File: src/rtl/fast_square_freq_stepper.sv
// fast_square_freq_stepper
//   Synthesizer-side responder for the fast-square sweep handshake. A rising
//   edge on freq_step_reset_in restarts the sweep at index 0. A rising edge on
//   freq_step_in, accepted only while locked, advances one step. Either edge
//   computes the tuning word, shifts it MSB first into the PLL chip, pulses
//   the latch enable and waits for lock-detect to stay high long enough. Then
//   pll_locked is raised.
//
// Ports
//   clock, reset           : clock, asynchronous active-low reset
//   freq_step_reset_in     : level, rising edge restarts the sweep
//   freq_step_in           : level, rising edge advances one step (LOCKED only)
//   lock_detect            : asynchronous lock-detect pin from the synthesizer
//   pll_locked             : registered, high only in LOCKED
//   spi_sclk/mosi/le       : 3-wire serial bus to the PLL chip
//   step_index [7:0]       : index programmed or being programmed
//   tune_error             : sticky lock-timeout flag, cleared by a reset edge
module fast_square_freq_stepper #(
   parameter int unsigned NUM_FREQ_STEPS = 100,
   parameter logic [23:0] BASE_WORD      = 24'h1F4000,
   parameter logic [23:0] STEP_WORD      = 24'h000100,
   parameter int unsigned SPI_DIV        = 4,
   parameter int unsigned SETTLE_TICKS   = 2000,
   parameter int unsigned LOCK_TIMEOUT   = 65535
) (
   input  logic       clock,
   input  logic       reset,
   input  logic       freq_step_reset_in,
   input  logic       freq_step_in,
   input  logic       lock_detect,
   output logic       pll_locked,
   output logic       spi_sclk,
   output logic       spi_mosi,
   output logic       spi_le,
   output logic [7:0] step_index,
   output logic       tune_error
);

   localparam int DIV_W = (SPI_DIV > 1) ? $clog2(SPI_DIV) : 1;
   localparam int SET_W = $clog2(SETTLE_TICKS + 1);
   localparam int TMO_W = (LOCK_TIMEOUT > 0) ? $clog2(LOCK_TIMEOUT + 1) : 1;

   localparam logic [DIV_W-1:0] DIV_LAST = DIV_W'(SPI_DIV - 1);
   localparam logic [SET_W-1:0] SET_DONE = SET_W'(SETTLE_TICKS);
   localparam logic [TMO_W-1:0] TMO_DONE = TMO_W'(LOCK_TIMEOUT);
   localparam logic [7:0]       IDX_LAST = 8'(NUM_FREQ_STEPS - 1);

   typedef enum logic [2:0] {
      S_IDLE, S_LOAD, S_SHIFT, S_LATCH, S_SETTLE, S_LOCKED
   } state_t;

   state_t            state_q, state_d;
   logic [7:0]        idx_q, idx_d;
   logic [23:0]       word_q, word_d;
   logic [23:0]       shreg_q, shreg_d;
   logic [4:0]        bit_q, bit_d;
   logic              half_q, half_d;     // 0: sclk low half, 1: sclk high half
   logic [DIV_W-1:0]  div_q, div_d;
   logic [SET_W-1:0]  set_q, set_d;
   logic [TMO_W-1:0]  tmo_q, tmo_d;
   logic              err_q, err_d;
   logic              locked_q, locked_d;
   logic              sclk_q, sclk_d;
   logic              mosi_q, mosi_d;
   logic              le_q, le_d;
   logic              rst_prev_q, step_prev_q;
   logic              sync1_q, sync2_q;

   logic rst_edge, step_edge;

   // Previous-value flops reset to 0: a level already high after reset is an edge.
   assign rst_edge  = freq_step_reset_in & ~rst_prev_q;
   assign step_edge = freq_step_in & ~step_prev_q;

   // State register
   always_ff @(posedge clock or negedge reset) begin
      if (!reset) begin
         state_q     <= S_IDLE;
         idx_q       <= '0;
         word_q      <= BASE_WORD;
         shreg_q     <= '0;
         bit_q       <= '0;
         half_q      <= 1'b0;
         div_q       <= '0;
         set_q       <= '0;
         tmo_q       <= '0;
         err_q       <= 1'b0;
         locked_q    <= 1'b0;
         sclk_q      <= 1'b0;
         mosi_q      <= 1'b0;
         le_q        <= 1'b0;
         rst_prev_q  <= 1'b0;
         step_prev_q <= 1'b0;
         sync1_q     <= 1'b0;
         sync2_q     <= 1'b0;
      end else begin
         state_q     <= state_d;
         idx_q       <= idx_d;
         word_q      <= word_d;
         shreg_q     <= shreg_d;
         bit_q       <= bit_d;
         half_q      <= half_d;
         div_q       <= div_d;
         set_q       <= set_d;
         tmo_q       <= tmo_d;
         err_q       <= err_d;
         locked_q    <= locked_d;
         sclk_q      <= sclk_d;
         mosi_q      <= mosi_d;
         le_q        <= le_d;
         rst_prev_q  <= freq_step_reset_in;
         step_prev_q <= freq_step_in;
         sync1_q     <= lock_detect;
         sync2_q     <= sync1_q;
      end
   end

   // Next-state logic
   always_comb begin
      state_d = state_q;
      idx_d   = idx_q;
      word_d  = word_q;
      shreg_d = shreg_q;
      bit_d   = bit_q;
      half_d  = half_q;
      div_d   = div_q;
      set_d   = set_q;
      tmo_d   = tmo_q;
      err_d   = err_q;

      case (state_q)
         S_LOAD: begin
            shreg_d = word_q;
            bit_d   = '0;
            half_d  = 1'b0;
            div_d   = '0;
            state_d = S_SHIFT;
         end
         S_SHIFT: begin
            if (div_q == DIV_LAST) begin
               div_d = '0;
               if (!half_q) begin
                  half_d = 1'b1;
               end else begin
                  // End of a bit: the next MSB moves into shreg[23].
                  half_d  = 1'b0;
                  shreg_d = {shreg_q[22:0], 1'b0};
                  if (bit_q == 5'd23) state_d = S_LATCH;
                  else                bit_d   = bit_q + 5'd1;
               end
            end else begin
               div_d = div_q + DIV_W'(1);
            end
         end
         S_LATCH: begin
            if (div_q == DIV_LAST) begin
               div_d   = '0;
               set_d   = '0;
               tmo_d   = '0;
               state_d = S_SETTLE;
            end else begin
               div_d = div_q + DIV_W'(1);
            end
         end
         S_SETTLE: begin
            tmo_d = tmo_q + TMO_W'(1);
            set_d = sync2_q ? set_q + SET_W'(1) : '0;
            // A lock reached on the timeout cycle counts as a clean lock.
            if (set_d == SET_DONE) begin
               state_d = S_LOCKED;
            end else if (tmo_d == TMO_DONE) begin
               err_d   = 1'b1;
               state_d = S_LOCKED;
            end
         end
         S_LOCKED: begin
            if (step_edge) begin
               if (idx_q == IDX_LAST) begin
                  idx_d  = '0;
                  word_d = BASE_WORD;
               end else begin
                  idx_d  = idx_q + 8'd1;
                  word_d = word_q + STEP_WORD;
               end
               state_d = S_LOAD;
            end
         end
         default: ;  // IDLE waits for a reset edge
      endcase

      // Reset edge wins over everything, including a simultaneous step edge.
      if (rst_edge) begin
         idx_d   = '0;
         word_d  = BASE_WORD;
         err_d   = 1'b0;
         state_d = S_LOAD;
      end
   end

   // Outputs are registered from the next-state values so an abort drops
   // sclk/le on the very next cycle.
   always_comb begin
      locked_d = (state_d == S_LOCKED);
      sclk_d   = (state_d == S_SHIFT) && half_d;
      le_d     = (state_d == S_LATCH);
      // mosi only moves at the start of a low half, otherwise holds.
      mosi_d   = ((state_d == S_SHIFT) && !half_d) ? shreg_d[23] : mosi_q;
   end

   assign pll_locked = locked_q;
   assign spi_sclk   = sclk_q;
   assign spi_mosi   = mosi_q;
   assign spi_le     = le_q;
   assign step_index = idx_q;
   assign tune_error = err_q;

endmodule
File: config.mk
export PLATFORM = ihp-sg13g2
export DESIGN_NAME = fast_square_freq_stepper
export DESIGN_NICKNAME = d
export VERILOG_FILES = /design/src/rtl/fast_square_freq_stepper.sv
export SDC_FILE = /design/constraint.sdc
export NUM_CORES = 1
export LEC_CHECK = 0
export ABC_AREA = 1
export ABC_CLOCK_PERIOD_IN_PS = 1500
export BUFFER_PORTS_ARGS = -buffer_cell sg13g2_buf_1
export CAP_MARGIN = 20
export CORE_MARGIN = 20
export CORE_UTILIZATION = 30
export CTS_CLUSTER_SIZE = 4
export DETAILED_ROUTE_END_ITERATION = 12
export PLACE_DENSITY = 0.5
export SLEW_MARGIN = 40
export SYNTH_ARGS = -nofsm -noshare
export SYNTH_HDL_FRONTEND = slang
export SYNTH_SLANG_ARGS = --single-unit
File: constraint.sdc
create_clock -name clock -period 1.5 [get_ports clock]
set_input_delay 0.075 -clock clock [delete_from_list [all_inputs] [get_ports clock]]
set_output_delay 0.075 -clock clock [all_outputs]
set_load 0.01 [all_outputs]
# [Word-level counts from Yosys, hierarchy flattened]
# Cells that the tools add are included.
[totals] regBits=103 inputBits=5 output_inout_bits=13 word_cells=101
[op_classes] add_sub_neg=6 n_eq_ne=18 mux=38 bitwise=4 reduce_logical=16
[op_table] op="$mux 24" count=6
[op_table] op="$pmux 24 s2" count=1
[op_table] op="$mux 8" count=4
[op_table] op="$pmux 16 s2" count=1
[op_table] op="$add 24x9->24 const B" count=1
[op_table] op="$mux 3" count=8
[op_table] op="$mux 11" count=2
[op_table] op="$pmux 11 s2" count=1
[op_table] op="$add 16x1->16 const B" count=1
[op_table] op="$eq 16x16->1 const B" count=1
[op_table] op="$mux 16" count=1
[op_table] op="$mux 5" count=3
[op_table] op="$pmux 3 s5" count=1
[op_table] op="$reduce_bool 2->1" count=7
[op_table] op="$eq 3x2->1 const B" count=4
[op_table] op="$add 11x1->11 const B" count=1
[op_table] op="$eq 11x11->1 const B" count=1
[op_table] op="$ne 2x2->1 const B" count=5
[op_table] op="$pmux 5 s2" count=1
[op_table] op="$eq 3x3->1 const B" count=3
[op_table] op="$add 8x1->8 const B" count=1
[op_table] op="$eq 8x7->1 const B" count=1
[op_table] op="$mux 1" count=6
[op_table] op="$reduce_and 3->1" count=2
[op_table] op="other kinds (15)" count=19

# [Longest topological paths before layout]
# Gate-level depths: netlist of run 1.
[depth] ltp_word=8 ltp_mapped=17 ltp_nobuf=17

# [Worst setup path before layout of run 1]
# No wires, ideal clock.
[synth_path] kind="register -> register" startpoint="register state_q[2]" endpoint="register word_q[22]" setup_ns=0.130 t_arrival_ns=1.521 required_time_ns=1.370 setup_slack_ns=-0.151 path_stages_with_launch=17 synth_period_minus_slack_ns=1.651 cell_sequence="dfrbpq_1 -> buf_8 -> nand3_1 -> nor3_2 -> nor2_2 -> nor2b_2 -> nand2_2 -> nor2b_2 -> nand2_2 -> nor2_2 -> nand2_2 -> nor2_2 -> nand3_1 -> nor2_2 -> nand2_2 -> nor3_1 -> nor3_2"
[synth_via] elab_chain_len=3
[synth_lines] item="from (decl)" line_no="52" source="state_t state_q, state_d;"
[synth_lines] item="from (signal assigned)" line_no="97" source="state_q <= state_d;"
[synth_lines] item="$eq 3x3->1" line_no="131" source="case (state_q)"
[synth_lines] item="$reduce_bool 2->1 (no source line)"
[synth_lines] item="$reduce_and 2->1 (no source line)"
[synth_lines] item="to (signal assigned)" line_no="99" source="word_q <= word_d;"
[synth_lines] item="to (decl)" line_no="54" source="logic [23:0] word_q, word_d;"
# Every way passes these cells.
# A chain may end at the register's enable or synchronous reset.

# [Worst setup path after layout of run 1]
[layout_path] startpoint="register tmo_q[1]" endpoint="register locked_q, in the netlist pll_locked"
[layout_via] elab_chain_len=7
[layout_lines] item="from (decl)" line_no="60" source="logic [TMO_W-1:0] tmo_q, tmo_d;"
[layout_lines] item="from (signal assigned)" line_no="105" source="tmo_q <= tmo_d;"
[layout_lines] item="$add 16x1->16" line_no="166" source="tmo_d = tmo_q + TMO_W'(1);"
[layout_lines] item="$eq 16x16->1" line_no="171" source="end else if (tmo_d == TMO_DONE) begin"
[layout_lines] item="$mux 3" line_no="171"
[layout_lines] item="$mux 3" line_no="169" source="if (set_d == SET_DONE) begin"
[layout_lines] item="$pmux 3 s5" line_no="131"
[layout_lines] item="$mux 3" line_no="192" source="if (rst_edge) begin"
[layout_lines] item="named net state_d[0]" line_no="52"
[layout_lines] item="$eq 3x3->1" line_no="203" source="locked_d = (state_d == S_LOCKED);"
[layout_lines] item="named net locked_d" line_no="62" source="logic locked_q, locked_d;"
[layout_lines] item="to (signal assigned)" line_no="107" source="locked_q <= locked_d;"
[layout_lines] item="to (decl)" line_no="62"
# The timed path passes the listed nets, and every way through them passes these cells.

==> results of run 1 <==
[power breakdown]
part | internal, mW | switching (mW) | total [mW]
registers | 3.98 | 0.140 | 4.12
clock network | 1.60 | 0.752 | 2.35
logic | 0.420 | 0.687 | 1.11
[layout make-up]
| type | instances | area, µm² |
|---|---|---|
| clock inverter | 1 | 5.443 |
| multi-input combinational | 328 | 3108 |
| clock buffer | 17 | 749.3 |
| inverter | 88 | 493.5 |
| fill | 1648 | 15810 |
| sequential | 95 | 4659 |
| timing repair buffer | 170 | 1312 |
[logic make-up (layout without fill, tap and decap cells)]
| logic type | count (synthesis) | in the layout | share of synthesized area [%] |
|---|---|---|---|
| AOI/OAI and AO/OA | 100 | 100 | 11.63 |
| xor gates and xnor gates | 4 | 4 | 0.7104 |
| buffers and inverters | 100 | 276 | 7.193 |
| DFF | 95 | 95 | 56.94 |
| and+or+nand+nor | 224 | 224 | 23.53 |
[worst paths after layout]
| check | slack [ns] | depth (start not counted) | endpoint | start |
|---|---|---|---|---|
| max | -0.16 | 14 | pll_locked | tmo_q[1] |
| min | 0.08 | 1 | sync2_q | reset |
| max reg2reg | -0.16 | 14 | pll_locked | tmo_q[1] |
| min reg2reg | 0.19 | 0 | sync2_q | sync1_q |
| max in group asynchronous | 0.85 | 4 | step_index[2] | reset |
| min in group clock | 0.19 | 0 | sync2_q | sync1_q |
[registers in the layout, indices dropped and copies added, names as in the netlist]
signal / flops
spi_le: 1
sync1_q: 1
shreg_q: 24
spi_mosi: 1
rst_prev_q: 1
sync2_q: 1
state_q: 3
tune_error: 1
set_q: 11
word_q: 16
step_index: 8
bit_q: 5
half_q: 1
pll_locked: 1
div_q: 2
tmo_q: 16
spi_sclk: 1
step_prev_q: 1
[timing repair]
action	in CTS	in global routing
pin swaps	18	27
endpoints found under the hold margin	3	0
endpoints found under the setup margin	7	39
resized for setup	10	38
cloned	0	0
hold buffers	3	0
setup buffers	32	16
[metal layers]
layer   track usage (%)  part of all wire, %  up-vias
Metal1                -                    -     2146
Metal2            12.00                   53     1772
Metal3            8.188                   45       48
Metal4                0                  1.7        0
Metal5                0                    0        -
[critical path, cell delays in order, from the launching register on]
cell and delay, ns:
sg13g2_dfrbpq_2 0.19, sg13g2_nand2_2 0.07, sg13g2_buf_1 0.08, sg13g2_nor3_2 0.12
sg13g2_nand4_1 0.18, sg13g2_nor3_2 0.14, sg13g2_buf_1 0.11, sg13g2_nand4_1 0.15
sg13g2_nand2_1 0.08, sg13g2_nand2_2 0.06, sg13g2_nor3_2 0.09, sg13g2_nand2_2 0.08
sg13g2_nand2_2 0.06, sg13g2_inv_2 0.04, sg13g2_nor4_2 0.07
[layout by cell type (no fill, tap or decap), types with 5 or more instances in the layout]
| master | Yosys | layout |
|---|---|---|
| sg13g2_buf_1 | 11 | 150 |
| sg13g2_dfrbpq_1 | 95 | 92 |
| sg13g2_inv_1 | 87 | 83 |
| sg13g2_o21ai_1 | 56 | 56 |
| sg13g2_nand2_1 | 62 | 49 |
| sg13g2_nor2_1 | 51 | 40 |
| sg13g2_nand3_1 | 30 | 30 |
| sg13g2_nor3_1 | 30 | 23 |
| sg13g2_a21oi_1 | 25 | 20 |
| sg13g2_nand2_2 | 5 | 18 |
| sg13g2_nor2_2 | 7 | 18 |
| sg13g2_buf_16 | 0 | 16 |
| sg13g2_a22oi_1 | 15 | 15 |
| sg13g2_buf_2 | 0 | 15 |
| sg13g2_nor3_2 | 3 | 10 |
| sg13g2_nand4_1 | 9 | 9 |
| sg13g2_nor2b_1 | 7 | 7 |
| sg13g2_nand2b_1 | 7 | 7 |
| sg13g2_inv_2 | 0 | 5 |
| sg13g2_a21oi_2 | 0 | 5 |
==> report_table.html, run 1 <==
<table>
<tr><th>Metric</th><th>Value</th></tr>
<tr><th colspan="2">Timing</th></tr>
<tr><td>Transition at the pin with the smallest max-transition slack</td><td>0.2881 ns</td></tr>
<tr><td>Relative slew margins</td><td>approximately nine tenths</td></tr>
<tr><td>Max Clock Skew</td><td>a little over 0.004 ns</td></tr>
<tr><td>Achievable frequency</td><td>just over 600 MHz</td></tr>
<tr><td>Post-route minimum period</td><td>between 1.5 and 2 ns</td></tr>
<tr><td>Final hold slack</td><td>~0.084 ns</td></tr>
<tr><td>Final TNS setup</td><td>-0.8165 ns</td></tr>
<tr><td>RSZ-0062 raised after global routing</td><td>true</td></tr>
<tr><td>Count of pins over their slew limit</td><td>0</td></tr>
<tr><td>Final Hold Viols</td><td>0</td></tr>
<tr><td>Final setup violation count</td><td>11</td></tr>
<tr><td>Number of max-fanout violations in the final report</td><td>1</td></tr>
<tr><td>Final worst-path cycle share</td><td>110.4%</td></tr>
<tr><td>Worst setup margin</td><td>-0.1560 ns</td></tr>
<tr><th colspan="2">Synth</th></tr>
<tr><td>Cell types occupying the most area after synthesis</td><td>sg13g2_dfrbpq_1 (57%), sg13g2_o21ai_1 (6.2%), sg13g2_inv_1 (5.8%), sg13g2_nand2_1 (5.5%), sg13g2_nor2_1 (4.5%)</td></tr>
<tr><td>Yosys warning total</td><td>1</td></tr>
<tr><td>Cell taking the most area after synthesis</td><td>sg13g2_dfrbpq_1</td></tr>
<tr><td>Cells after Synth</td><td>roughly 520</td></tr>
<tr><td>Total of flip-flops plus latches after synthesis</td><td>between 90 and 100</td></tr>
<tr><td>Top flip-flop cell by instance count after synthesis</td><td>sg13g2_dfrbpq_1</td></tr>
<tr><td>Number of different library cells in the post-synthesis netlist</td><td>27</td></tr>
<tr><td>Proportion of netlist area held by the largest area contributor</td><td>around 57%</td></tr>
<tr><td>Synthesized area per cell</td><td>about 16 µm²</td></tr>
<tr><td>Most numerous cell types in the synthesized netlist</td><td>sg13g2_dfrbpq_1 (95), sg13g2_inv_1 (87), sg13g2_nand2_1 (62)</td></tr>
<tr><td>Proportion of synthesized chip area in sequential cells</td><td>between 50% and 60%</td></tr>
<tr><td>Netlist area before placement</td><td>around 8200 µm²</td></tr>
<tr><td>Syn nets</td><td>between 500 and 600</td></tr>
<tr><td>Most used standard cell by instance count after synthesis</td><td>sg13g2_dfrbpq_1</td></tr>
<tr><th colspan="2">Cells and area</th></tr>
<tr><td>Post-route non-filler standard cell count</td><td>between 600 and 700</td></tr>
<tr><td>Area growth from synthesis to final layout</td><td>26.35%</td></tr>
<tr><td>Count of inserted antenna diode cells</td><td>0</td></tr>
<tr><td>Final core area utilization</td><td>between 30% and 40%</td></tr>
<tr><td>Cell area after layout</td><td>around 10000 µm²</td></tr>
<tr><td>Total Nets Final</td><td>around 710</td></tr>
<tr><td>Layout cell share with drive strength beyond 1</td><td>13.88%</td></tr>
<tr><th colspan="2">Routing</th></tr>
<tr><td>DRC marker count from the first detailed-route iteration</td><td>roughly 180</td></tr>
<tr><td>Wire length reported by the detailed router</td><td>approximately 15 mm</td></tr>
<tr><td>Count of unresolved DRC violations after routing</td><td>0</td></tr>
<tr><td>Routed wirelength normalized by instance count</td><td>about 21 µm</td></tr>
<tr><td>Post-route antenna net violation count</td><td>0</td></tr>
<tr><td>Total via count after detailed routing</td><td>about 4000</td></tr>
<tr><td>Metal2 WL</td><td>around 7.9 mm</td></tr>
<tr><td>Metal3 wire length</td><td>6.740 mm</td></tr>
<tr><td>Via-per-instance ratio</td><td>5.674</td></tr>
<tr><td>Number of detailed-route iterations in the first pass</td><td>4</td></tr>
<tr><td>Metal4 Wirelength</td><td>about 250 µm</td></tr>
<tr><th colspan="2">Power and ir drop</th></tr>
<tr><td>Worst IR drop on VDD</td><td>just under 10 mV</td></tr>
<tr><td>Total power divided by cell area</td><td>733.7 nW/µm²</td></tr>
<tr><td>Total power after layout</td><td>approximately 7.6 mW</td></tr>
<tr><td>Leak pwr</td><td>~1000 nW</td></tr>
<tr><th colspan="2">Placed design</th></tr>
<tr><td>Cell area reported after detailed placement</td><td>between 9000 and 10000 µm²</td></tr>
<tr><td>Setup Slack @ Placement</td><td>-0.08169 ns</td></tr>
<tr><td>Post-detailed-placement half-perimeter wirelength</td><td>10.91 mm</td></tr>
<tr><td>Placer congestion estimate</td><td>between 0.4 and 0.5</td></tr>
<tr><td>Port-buffer cells</td><td>17</td></tr>
<tr><td>Total placed cells including tap cells</td><td>between 600 and 700</td></tr>
<tr><th colspan="2">Run status</th></tr>
<tr><td>Outcome</td><td>complete, but fails checks</td></tr>
<tr><td>Violated checks</td><td>max-fanout violations, negative setup slack</td></tr>
<tr><th colspan="2">Worst setup path</th></tr>
<tr><td>Setup Crit Path Kind</td><td>flip-flop to flip-flop</td></tr>
<tr><td>CP Capture Type</td><td>flip-flop</td></tr>
<tr><td>CP Data Required Time</td><td>~1.7 ns</td></tr>
<tr><td>Top fanout value on the critical path</td><td>3</td></tr>
<tr><td>Startpoint type of the worst setup path</td><td>flip-flop</td></tr>
<tr><td>Signal arrival time at the worst endpoint</td><td>1.82 ns</td></tr>
<tr><th colspan="2">Global routing</th></tr>
<tr><td>Remaining global-route overflow</td><td>0</td></tr>
<tr><td>Pin count of the biggest net entering global routing</td><td>17</td></tr>
<tr><td>Global routing usage summed across all routing layers</td><td>approximately 5%</td></tr>
<tr><td>First-pass GRT wire length</td><td>between 20 and 25 mm</td></tr>
<tr><td>Initial antenna violation count</td><td>0</td></tr>
<tr><td>Via count of the first global-routing pass</td><td>between 4000 and 5000</td></tr>
<tr><th colspan="2">Die</th></tr>
<tr><td>Initial Utilization</td><td>roughly 31%</td></tr>
<tr><td>Overall die area</td><td>42050 µm²</td></tr>
<tr><td>Area of the core</td><td>26140 µm²</td></tr>
<tr><td>Num rows</td><td>42</td></tr>
<tr><td>Die extent in x</td><td>between 200 and 250 µm</td></tr>
<tr><td>Vert. Die Dim</td><td>between 200 and 250 µm</td></tr>
<tr><td>I/O pins</td><td>18</td></tr>
<tr><td>Tap Count</td><td>0</td></tr>
<tr><th colspan="2">Clock tree</th></tr>
<tr><td>Clock transition at the registers of the reported paths</td><td>0.03 ns</td></tr>
<tr><td>Num CTS Buffers</td><td>17</td></tr>
<tr><td>Root buffer cell</td><td>sg13g2_buf_8</td></tr>
<tr><td># clock sinks</td><td>95</td></tr>
<tr><td>H-Tree Level Count</td><td>4</td></tr>
<tr><td>TritonCTS clock tree</td><td>built</td></tr>
<tr><td>Clock Latency Late Sink</td><td>0.30 ns</td></tr>
<tr><td>Maximum number of buffers from clock root to sink</td><td>2</td></tr>
<tr><th colspan="2">Hold path</th></tr>
<tr><td>Class of the tightest hold or removal check</td><td>input pin to async pin</td></tr>
<tr><th colspan="2">Run</th></tr>
<tr><td>Number of maximum-capacitance violations</td><td>0</td></tr>
</table>
No activity file was read; power rests on OpenSTA's default activity.
==> run 2: changes to the inputs <==
Settings changed: CORE_UTILIZATION 30 to 55, PLACE_DENSITY 0.5 to 0.81.
==> report_table.html, run 2 (synthesized netlist as in run 1, its figures left out) <==
<table>
<tr><th>Metric</th><th>Value</th></tr>
<tr><th colspan="2">Routing</th></tr>
<tr><td>Total via count after detailed routing</td><td>around 4200</td></tr>
<tr><td>DRC marker count from the first detailed-route iteration</td><td>between 200 and 300</td></tr>
<tr><td>Post-route antenna net violation count</td><td>0</td></tr>
<tr><td>Metal3 wire length</td><td>slightly above 6 mm</td></tr>
<tr><td>Count of unresolved DRC violations after routing</td><td>0</td></tr>
<tr><td>Number of detailed-route iterations in the first pass</td><td>4</td></tr>
<tr><td>Metal4 Wirelength</td><td>approximately 960 µm</td></tr>
<tr><td>Highest layer used for signal routing</td><td>Metal5</td></tr>
<tr><td>Routed wirelength normalized by instance count</td><td>about 22 µm</td></tr>
<tr><td>Wire length reported by the detailed router</td><td>15.11 mm</td></tr>
<tr><td>Via-per-instance ratio</td><td>6.109</td></tr>
<tr><td>Metal2 WL</td><td>between 7 and 8 mm</td></tr>
<tr><th colspan="2">Timing</th></tr>
<tr><td>Transition at the pin with the smallest max-transition slack</td><td>0.2446 ns</td></tr>
<tr><td>Final setup violation count</td><td>11</td></tr>
<tr><td>Worst setup margin</td><td>-0.1676 ns</td></tr>
<tr><td>Achievable frequency</td><td>about 600 MHz</td></tr>
<tr><td>Relative slew margins</td><td>90.24%</td></tr>
<tr><td>RSZ-0062 raised after global routing</td><td>true</td></tr>
<tr><td>Number of max-fanout violations in the final report</td><td>1</td></tr>
<tr><td>Count of pins over their slew limit</td><td>0</td></tr>
<tr><td>Final Hold Viols</td><td>0</td></tr>
<tr><td>Final worst-path cycle share</td><td>111.2%</td></tr>
<tr><td>Max Clock Skew</td><td>a little over 0.006 ns</td></tr>
<tr><td>Post-route minimum period</td><td>~1.7 ns</td></tr>
<tr><th colspan="2">Power and ir drop</th></tr>
<tr><td>Switching part of the total power</td><td>21.63%</td></tr>
<tr><td>Total power after layout</td><td>between 6 and 7 mW</td></tr>
<tr><td>P_sw</td><td>between 1 and 1.5 mW</td></tr>
<tr><td>Total power divided by cell area</td><td>between 600 and 700 nW/µm²</td></tr>
<tr><td>Share of total power in the clock network</td><td>a little over a fifth</td></tr>
<tr><td>Portion of total power attributed to sequential cells</td><td>between 60% and 70%</td></tr>
<tr><td>Share of power burned in combinational logic</td><td>around 17%</td></tr>
<tr><td>Leak pwr</td><td>336.0 nW</td></tr>
<tr><td>Worst IR drop on VDD</td><td>around 9 mV</td></tr>
<tr><td>Power Internal</td><td>5.175 mW</td></tr>
<tr><th colspan="2">Worst setup path</th></tr>
<tr><td>Most used cell along the critical path</td><td>sg13g2_nand2_1</td></tr>
<tr><td>CP delay by family, top</td><td>simple AND/OR/NAND/NOR gates</td></tr>
<tr><td>Max incr delay on CP</td><td>between 0.15 and 0.2 ns</td></tr>
<tr><td>Sum of buffers and inverters on the critical path</td><td>2</td></tr>
<tr><td>CP max stage cell</td><td>sg13g2_dfrbpq_1</td></tr>
<tr><td>Setup Crit Path Kind</td><td>flip-flop to flip-flop</td></tr>
<tr><td>Top fanout value on the critical path</td><td>3</td></tr>
<tr><td>Signal arrival time at the worst endpoint</td><td>1.88 ns</td></tr>
<tr><td>CP Data Required Time</td><td>between 1.5 and 2 ns</td></tr>
<tr><td>Series of cell instances along the critical path</td><td>nand2_2 -&gt; buf_8 -&gt; nor3_2 -&gt; nand4_1 -&gt; nor3_2 -&gt; nand2_1 -&gt; nand2b_1 -&gt; nand3_1 -&gt; nor3_1 -&gt; nand2_2 -&gt; buf_1 -&gt; nand4_1 -&gt; nand2_1 -&gt; nand2_1</td></tr>
<tr><td>CP Capture Type</td><td>flip-flop</td></tr>
<tr><td>Startpoint type of the worst setup path</td><td>flip-flop</td></tr>
<tr><th colspan="2">Global routing</th></tr>
<tr><td>Pin count of the biggest net entering global routing</td><td>17</td></tr>
<tr><td>Remaining global-route overflow</td><td>0</td></tr>
<tr><td>Via count of the first global-routing pass</td><td>just over 4000</td></tr>
<tr><td>First-pass GRT wire length</td><td>around 25 mm</td></tr>
<tr><td>Initial antenna violation count</td><td>0</td></tr>
<tr><td>Global routing usage summed across all routing layers</td><td>8.036%</td></tr>
<tr><th colspan="2">Hold path</th></tr>
<tr><td>Class of the tightest hold or removal check</td><td>input pin to async pin</td></tr>
<tr><th colspan="2">Cells and area</th></tr>
<tr><td>Commonest non-fill, non-tap cells in the layout</td><td>sg13g2_buf_1 (140), sg13g2_dfrbpq_1 (92), sg13g2_inv_1 (83), sg13g2_o21ai_1 (56), sg13g2_nand2_1 (53)</td></tr>
<tr><td>Layout cell share with drive strength beyond 1</td><td>13.21%</td></tr>
<tr><td>Most frequent standard cell in the layout excluding fill and tap cells</td><td>sg13g2_buf_1</td></tr>
<tr><td>Top register by number of flip-flops</td><td>shreg_q</td></tr>
<tr><td>Count of inserted antenna diode cells</td><td>0</td></tr>
<tr><td>Area of combinational cells with multiple inputs</td><td>~3100 µm²</td></tr>
<tr><td>Number of flip-flops under the largest register name</td><td>24</td></tr>
<tr><td>Biggest regs</td><td>shreg_q: 24 flops, tmo_q: 16 flops, word_q: 16 flops</td></tr>
<tr><td>Layout fillers</td><td>around 620</td></tr>
<tr><td>Area growth from synthesis to final layout</td><td>21.09%</td></tr>
<tr><td>Flip-flop and latch area</td><td>about 4700 µm²</td></tr>
<tr><td>Total Nets Final</td><td>approximately 700</td></tr>
<tr><th colspan="2">Die</th></tr>
<tr><td>I/O pins</td><td>18</td></tr>
<tr><td>Area of the core</td><td>about 14000 µm²</td></tr>
<tr><td>Die extent in x</td><td>161.9 µm</td></tr>
<tr><td>Initial Utilization</td><td>a little under three fifths</td></tr>
<tr><td>Overall die area</td><td>~26000 µm²</td></tr>
<tr><td>Num rows</td><td>31</td></tr>
<tr><td>Tap Count</td><td>0</td></tr>
<tr><td>Vert. Die Dim</td><td>between 150 and 200 µm</td></tr>
<tr><th colspan="2">Clock tree</th></tr>
<tr><td>Root buffer cell</td><td>sg13g2_buf_4</td></tr>
<tr><td># clock sinks</td><td>95</td></tr>
<tr><td>TritonCTS clock tree</td><td>built</td></tr>
<tr><td>Num CTS Buffers</td><td>17</td></tr>
<tr><td>Maximum number of buffers from clock root to sink</td><td>2</td></tr>
<tr><td>Clock Latency Late Sink</td><td>0.33 ns</td></tr>
<tr><td>Clock transition at the registers of the reported paths</td><td>approximately 0.040 ns</td></tr>
<tr><td>H-Tree Level Count</td><td>4</td></tr>
<tr><th colspan="2">Placed design</th></tr>
<tr><td>Setup Slack @ Placement</td><td>-0.1420 ns</td></tr>
<tr><td>Post-detailed-placement half-perimeter wirelength</td><td>roughly 10 mm</td></tr>
<tr><td>Placer congestion estimate</td><td>between 0.4 and 0.5</td></tr>
<tr><td>Port-buffer cells</td><td>17</td></tr>
<tr><th colspan="2">Run status</th></tr>
<tr><td>Outcome</td><td>complete, but fails checks</td></tr>
<tr><td>Violated checks</td><td>max-fanout violations, negative setup slack</td></tr>
<tr><th colspan="2">Run</th></tr>
<tr><td>Number of maximum-capacitance violations</td><td>0</td></tr>
</table>
## run 2: path summary, 6_finish.rpt
check / from / to / slack, ns / cells past startpoint
max: tmo_q[0] / spi_mosi / -0.17 / 14
min: reset / shreg_q[17] / 0.11 / 1
max reg2reg: tmo_q[0] / spi_mosi / -0.17 / 14
min reg2reg: sync1_q / sync2_q / 0.20 / 0
max in group asynchronous: reset / word_q[22] / 0.92 / 3
min in group clock: sync1_q / sync2_q / 0.20 / 0
## run 2: power groups by stage
stage	clock (mW)	sequential [mW]	combinational, mW
floorplan	0	4.14	0.624
global placement	0	4.13	0.936
detailed placement	0	4.13	0.988
CTS	1.42	4.11	1.03
global route	1.51	4.13	1.23
finish	1.39	4.11	1.10
## run 2: cell type report
cell class	instances	share of cell area [%]
repair buffers	160	12.76
multi-input cells	328	31.16
inverters	88	4.986
clock buffers	17	3.960
flip-flops and latches	95	47.08
clock inverters	1	0.05500
## run 2: per-layer routing
metal / track usage [%] / vias up
Metal1: - / 2131
Metal2: 20.90 / 1889
Metal3: 12.10 / 185
Metal4: 0.2262 / 4
Metal5: 0 / -
## run 2: repair_timing
item | 4_1_cts | 5_1_grt
hold endpoints to repair | 3 | 0
pin swaps | 17 | 29
setup buffers | 55 | 23
hold buffers | 3 | 0
endpoints found under the setup margin | 9 | 44
resized for setup | 17 | 27
## run 2: stage by stage
step	setup TNS, ns	util (%)	hold slack, ns	instances	cell area (µm²)
after detailed placement	-0.6286	62.50	0.1607	615	8894
after global placement	-0.03727	62.50	0.1662	615	8894
after global routing	-3.010	69.55	0.1137	689	9898
final	-1.253	69.55	0.1107	689	9898
after CTS	-0.7313	68.97	0.1071	691	9814
after floorplan	-0.2940	-	0.1072	523	8214
==> run 3: changes to the inputs <==
==> constraint.sdc (replaced) <==
create_clock -name clock -period 1.5 [get_ports clock]
set_input_delay 0.15 -clock clock [delete_from_list [all_inputs] [get_ports clock]]
set_output_delay 0.15 -clock clock [all_outputs]
set_load 0.01 [all_outputs]
==> report_table.html, run 3 (synthesized netlist as in run 1, its figures left out) <==
<table>
<tr><th>Metric</th><th>Value</th></tr>
<tr><th colspan="2">Hold path</th></tr>
<tr><td>Hold path depth</td><td>0</td></tr>
<tr><td>Hold Crit Start</td><td>sync1_q</td></tr>
<tr><td>Worst min-delay path endpoint</td><td>sync2_q</td></tr>
<tr><td>Class of the tightest hold or removal check</td><td>flip-flop to flip-flop</td></tr>
<tr><th colspan="2">Clock tree</th></tr>
<tr><td># clock sinks</td><td>95</td></tr>
<tr><td>TritonCTS clock tree</td><td>built</td></tr>
<tr><td>Num CTS Buffers</td><td>17</td></tr>
<tr><td>Maximum number of buffers from clock root to sink</td><td>2</td></tr>
<tr><td>Root buffer cell</td><td>sg13g2_buf_4</td></tr>
<tr><td>Clock Latency Late Sink</td><td>between 0.3 and 0.4 ns</td></tr>
<tr><td>Clock transition at the registers of the reported paths</td><td>approximately 0.04 ns</td></tr>
<tr><td>H-Tree Level Count</td><td>4</td></tr>
<tr><th colspan="2">Routing</th></tr>
<tr><td>Routed wirelength normalized by instance count</td><td>22.68 µm</td></tr>
<tr><td>Metal4 Wirelength</td><td>1.128 mm</td></tr>
<tr><td>Post-route antenna net violation count</td><td>0</td></tr>
<tr><td>Count of unresolved DRC violations after routing</td><td>0</td></tr>
<tr><td>Metal2 WL</td><td>8.380 mm</td></tr>
<tr><td>Number of detailed-route iterations in the first pass</td><td>5</td></tr>
<tr><td>Total via count after detailed routing</td><td>around 4300</td></tr>
<tr><td>Metal3 wire length</td><td>approximately 6.4 mm</td></tr>
<tr><td>Via-per-instance ratio</td><td>6.183</td></tr>
<tr><td>DRC marker count from the first detailed-route iteration</td><td>453</td></tr>
<tr><td>Wire length reported by the detailed router</td><td>approximately 16 mm</td></tr>
<tr><th colspan="2">Die</th></tr>
<tr><td>Num rows</td><td>31</td></tr>
<tr><td>Initial Utilization</td><td>a little under three fifths</td></tr>
<tr><td>Vert. Die Dim</td><td>approximately 160 µm</td></tr>
<tr><td>Tap Count</td><td>0</td></tr>
<tr><td>Area of the core</td><td>~14000 µm²</td></tr>
<tr><td>I/O pins</td><td>18</td></tr>
<tr><td>Die extent in x</td><td>around 160 µm</td></tr>
<tr><td>Overall die area</td><td>26210 µm²</td></tr>
<tr><th colspan="2">Cells and area</th></tr>
<tr><td>Most frequent standard cell in the layout excluding fill and tap cells</td><td>sg13g2_buf_1</td></tr>
<tr><td>Layout cell share with drive strength beyond 1</td><td>14.94%</td></tr>
<tr><td>Top register by number of flip-flops</td><td>shreg_q</td></tr>
<tr><td>Area growth from synthesis to final layout</td><td>23.60%</td></tr>
<tr><td>Layout fillers</td><td>613</td></tr>
<tr><td>Final core area utilization</td><td>70.99%</td></tr>
<tr><td>Commonest non-fill, non-tap cells in the layout</td><td>sg13g2_buf_1 (148), sg13g2_dfrbpq_1 (91), sg13g2_inv_1 (84), sg13g2_o21ai_1 (56), sg13g2_nand2_1 (51)</td></tr>
<tr><td>Biggest regs</td><td>shreg_q: 24 flops, tmo_q: 16 flops, word_q: 16 flops</td></tr>
<tr><td>Number of flip-flops under the largest register name</td><td>24</td></tr>
<tr><td>Total Nets Final</td><td>709</td></tr>
<tr><td>Count of inserted antenna diode cells</td><td>0</td></tr>
<tr><td>Cell area after layout</td><td>10100 µm²</td></tr>
<tr><th colspan="2">Power and ir drop</th></tr>
<tr><td>Leak pwr</td><td>325.5 nW</td></tr>
<tr><td>Worst IR drop on VDD</td><td>roughly 13 mV</td></tr>
<tr><td>Share of power burned in combinational logic</td><td>between 15 and 20%</td></tr>
<tr><td>Switching part of the total power</td><td>about 22%</td></tr>
<tr><td>Power Internal</td><td>between 5 and 6 mW</td></tr>
<tr><td>Share of total power in the clock network</td><td>roughly a fifth</td></tr>
<tr><td>P_sw</td><td>approximately 1.5 mW</td></tr>
<tr><td>Portion of total power attributed to sequential cells</td><td>61.5%</td></tr>
<tr><td>Total power divided by cell area</td><td>between 600 and 700 nW/µm²</td></tr>
<tr><th colspan="2">Worst setup path</th></tr>
<tr><td>Most used cell along the critical path</td><td>sg13g2_buf_1</td></tr>
<tr><td>Cells on worst reg2reg path</td><td>20</td></tr>
<tr><td>Setup Crit Path Kind</td><td>flip-flop to flip-flop</td></tr>
<tr><td>CP Capture Type</td><td>flip-flop</td></tr>
<tr><td>Top fanout value on the critical path</td><td>3</td></tr>
<tr><td>CP Data Required Time</td><td>approximately 1.7 ns</td></tr>
<tr><td>Signal arrival time at the worst endpoint</td><td>2.00 ns</td></tr>
<tr><td>Startpoint type of the worst setup path</td><td>flip-flop</td></tr>
<tr><td>Max incr delay on CP</td><td>0.20 ns</td></tr>
<tr><td>Crit Reg-Reg Startpoint</td><td>tmo_q[1]</td></tr>
<tr><td>Register-to-Register Setup Slack</td><td>-0.29 ns</td></tr>
<tr><td>Series of cell instances along the critical path</td><td>nand2_2 -&gt; buf_1 -&gt; buf_1 -&gt; buf_1 -&gt; buf_1 -&gt; buf_1 -&gt; buf_1 -&gt; buf_1 -&gt; buf_1 -&gt; buf_1 -&gt; buf_1 -&gt; buf_1 -&gt; buf_1 -&gt; buf_1 -&gt; buf_1 -&gt; buf_2 -&gt; nor2_2 -&gt; nor2_1 -&gt; nor3_1 -&gt; a21o_1</td></tr>
<tr><td>CP delay by family, top</td><td>buffers and inverters</td></tr>
<tr><td>CP max stage cell</td><td>sg13g2_dfrbpq_1</td></tr>
<tr><td>R2R Path End</td><td>tmo_q[3]</td></tr>
<tr><td>Sum of buffers and inverters on the critical path</td><td>15</td></tr>
<tr><th colspan="2">Global routing</th></tr>
<tr><td>Pin count of the biggest net entering global routing</td><td>17</td></tr>
<tr><td>Initial antenna violation count</td><td>0</td></tr>
<tr><td>Remaining global-route overflow</td><td>0</td></tr>
<tr><td>Global routing usage summed across all routing layers</td><td>slightly above 8%</td></tr>
<tr><td>First-pass GRT wire length</td><td>about 25 mm</td></tr>
<tr><td>Via count of the first global-routing pass</td><td>4228</td></tr>
<tr><th colspan="2">Placed design</th></tr>
<tr><td>Cell area reported after detailed placement</td><td>roughly 9000 µm²</td></tr>
<tr><td>Port-buffer cells</td><td>17</td></tr>
<tr><td>Placer congestion estimate</td><td>~0.50</td></tr>
<tr><td>Setup Slack @ Placement</td><td>-0.1649 ns</td></tr>
<tr><td>Post-detailed-placement half-perimeter wirelength</td><td>a little over 10 mm</td></tr>
<tr><th colspan="2">Run</th></tr>
<tr><td>Number of maximum-capacitance violations</td><td>0</td></tr>
<tr><th colspan="2">Timing</th></tr>
<tr><td>Final worst-path cycle share</td><td>119.4%</td></tr>
<tr><td>Final TNS setup</td><td>-2.082 ns</td></tr>
<tr><td>RSZ-0062 raised after global routing</td><td>true</td></tr>
<tr><td>Number of max-fanout violations in the final report</td><td>1</td></tr>
<tr><td>Max Clock Skew</td><td>0.005532 ns</td></tr>
<tr><td>Transition at the pin with the smallest max-transition slack</td><td>approximately 0.23 ns</td></tr>
<tr><td>Achievable frequency</td><td>about 560 MHz</td></tr>
<tr><td>Worst setup margin</td><td>-0.2914 ns</td></tr>
<tr><td>Final setup violation count</td><td>15</td></tr>
<tr><td>Count of pins over their slew limit</td><td>0</td></tr>
<tr><td>Final Hold Viols</td><td>0</td></tr>
<tr><td>Post-route minimum period</td><td>approximately 1.8 ns</td></tr>
<tr><td>Relative slew margins</td><td>90.84%</td></tr>
<tr><th colspan="2">Run status</th></tr>
<tr><td>Outcome</td><td>complete, but fails checks</td></tr>
<tr><td>Violated checks</td><td>max-fanout violations, negative setup slack</td></tr>
</table>
## run 3: cell count changes in the layout (fill, tap and decap cells not counted), moves of 2 or more
| cell | previous run | this run |
|---|---|---|
| sg13g2_buf_16 | 0 | 2 |
| sg13g2_buf_8 | 19 | 17 |
| sg13g2_nand2_1 | 53 | 51 |
| sg13g2_nand2_2 | 14 | 16 |
| sg13g2_buf_2 | 14 | 19 |
| sg13g2_buf_1 | 140 | 148 |
| sg13g2_nor3_2 | 10 | 13 |
| sg13g2_nor3_1 | 23 | 20 |
## run 3: worst max path at each step
| stage | start | to | slack (ns) | depth (start not counted) |
|---|---|---|---|---|
| 5_1_grt | tmo_q[1] | tmo_q[3] | -0.40 | 20 |
| 2_1_floorplan | state_q[2] | word_q[22] | -0.15 | 16 |
| 6_report | tmo_q[1] | tmo_q[3] | -0.29 | 20 |
| 3_3_place_gp | set_q[0] | pll_locked | -0.03 | 16 |
| 4_1_cts | tmo_q[3] | tmo_q[14] | -0.11 | 15 |
| 3_5_place_dp | tmo_q[2] | pll_locked | -0.16 | 13 |
## run 3: area by class of cell
cell class / count / area (µm²) / area share, %
clock buffers: 17 / 391.9 / 3.879
clock inverters: 1 / 5.443 / 0.05388
inverters: 88 / 491.7 / 4.867
multi-input cells: 328 / 3128 / 30.96
flip-flops and latches: 95 / 4661 / 46.14
repair buffers: 174 / 1424 / 14.10
## run 3: through the flow
stage / std cells / hold slack, ns / power [mW]
4_1_cts: 687 / 0.1941 / 6.571
3_5_place_dp: 619 / 0.1845 / 5.127
3_3_place_gp: 619 / 0.1856 / 5.056
2_1_floorplan: 523 / 0.1822 / 4.760
5_1_grt: 703 / 0.1953 / 6.941
6_report: 703 / 0.1938 / 6.683
## run 3: timing repair
action,in CTS,in global routing
pin swaps,16,22
setup buffers,50,45
hold buffers,3,0
endpoints found under the setup margin,10,33
resized for setup,16,43
endpoints found under the hold margin,3,0
## run 3: routing by layer
metal   vias up  global-route usage [%]  part of all wire (%)
Metal2     1981                   21.68                    53
Metal3      208                   12.03                    40
Metal5        -                       0                  0.11
Metal1     2156                       -                     -
Metal4        2                  0.3481                   7.1
## run 3: power groups by stage
stage / registers (mW) / logic (mW) / clock network (mW)
floorplan: 4.14 / 0.624 / 0
global placement: 4.12 / 0.933 / 0
detailed placement: 4.14 / 0.986 / 0
CTS: 4.11 / 1.04 / 1.42
global route: 4.13 / 1.30 / 1.51
finish: 4.11 / 1.17 / 1.40
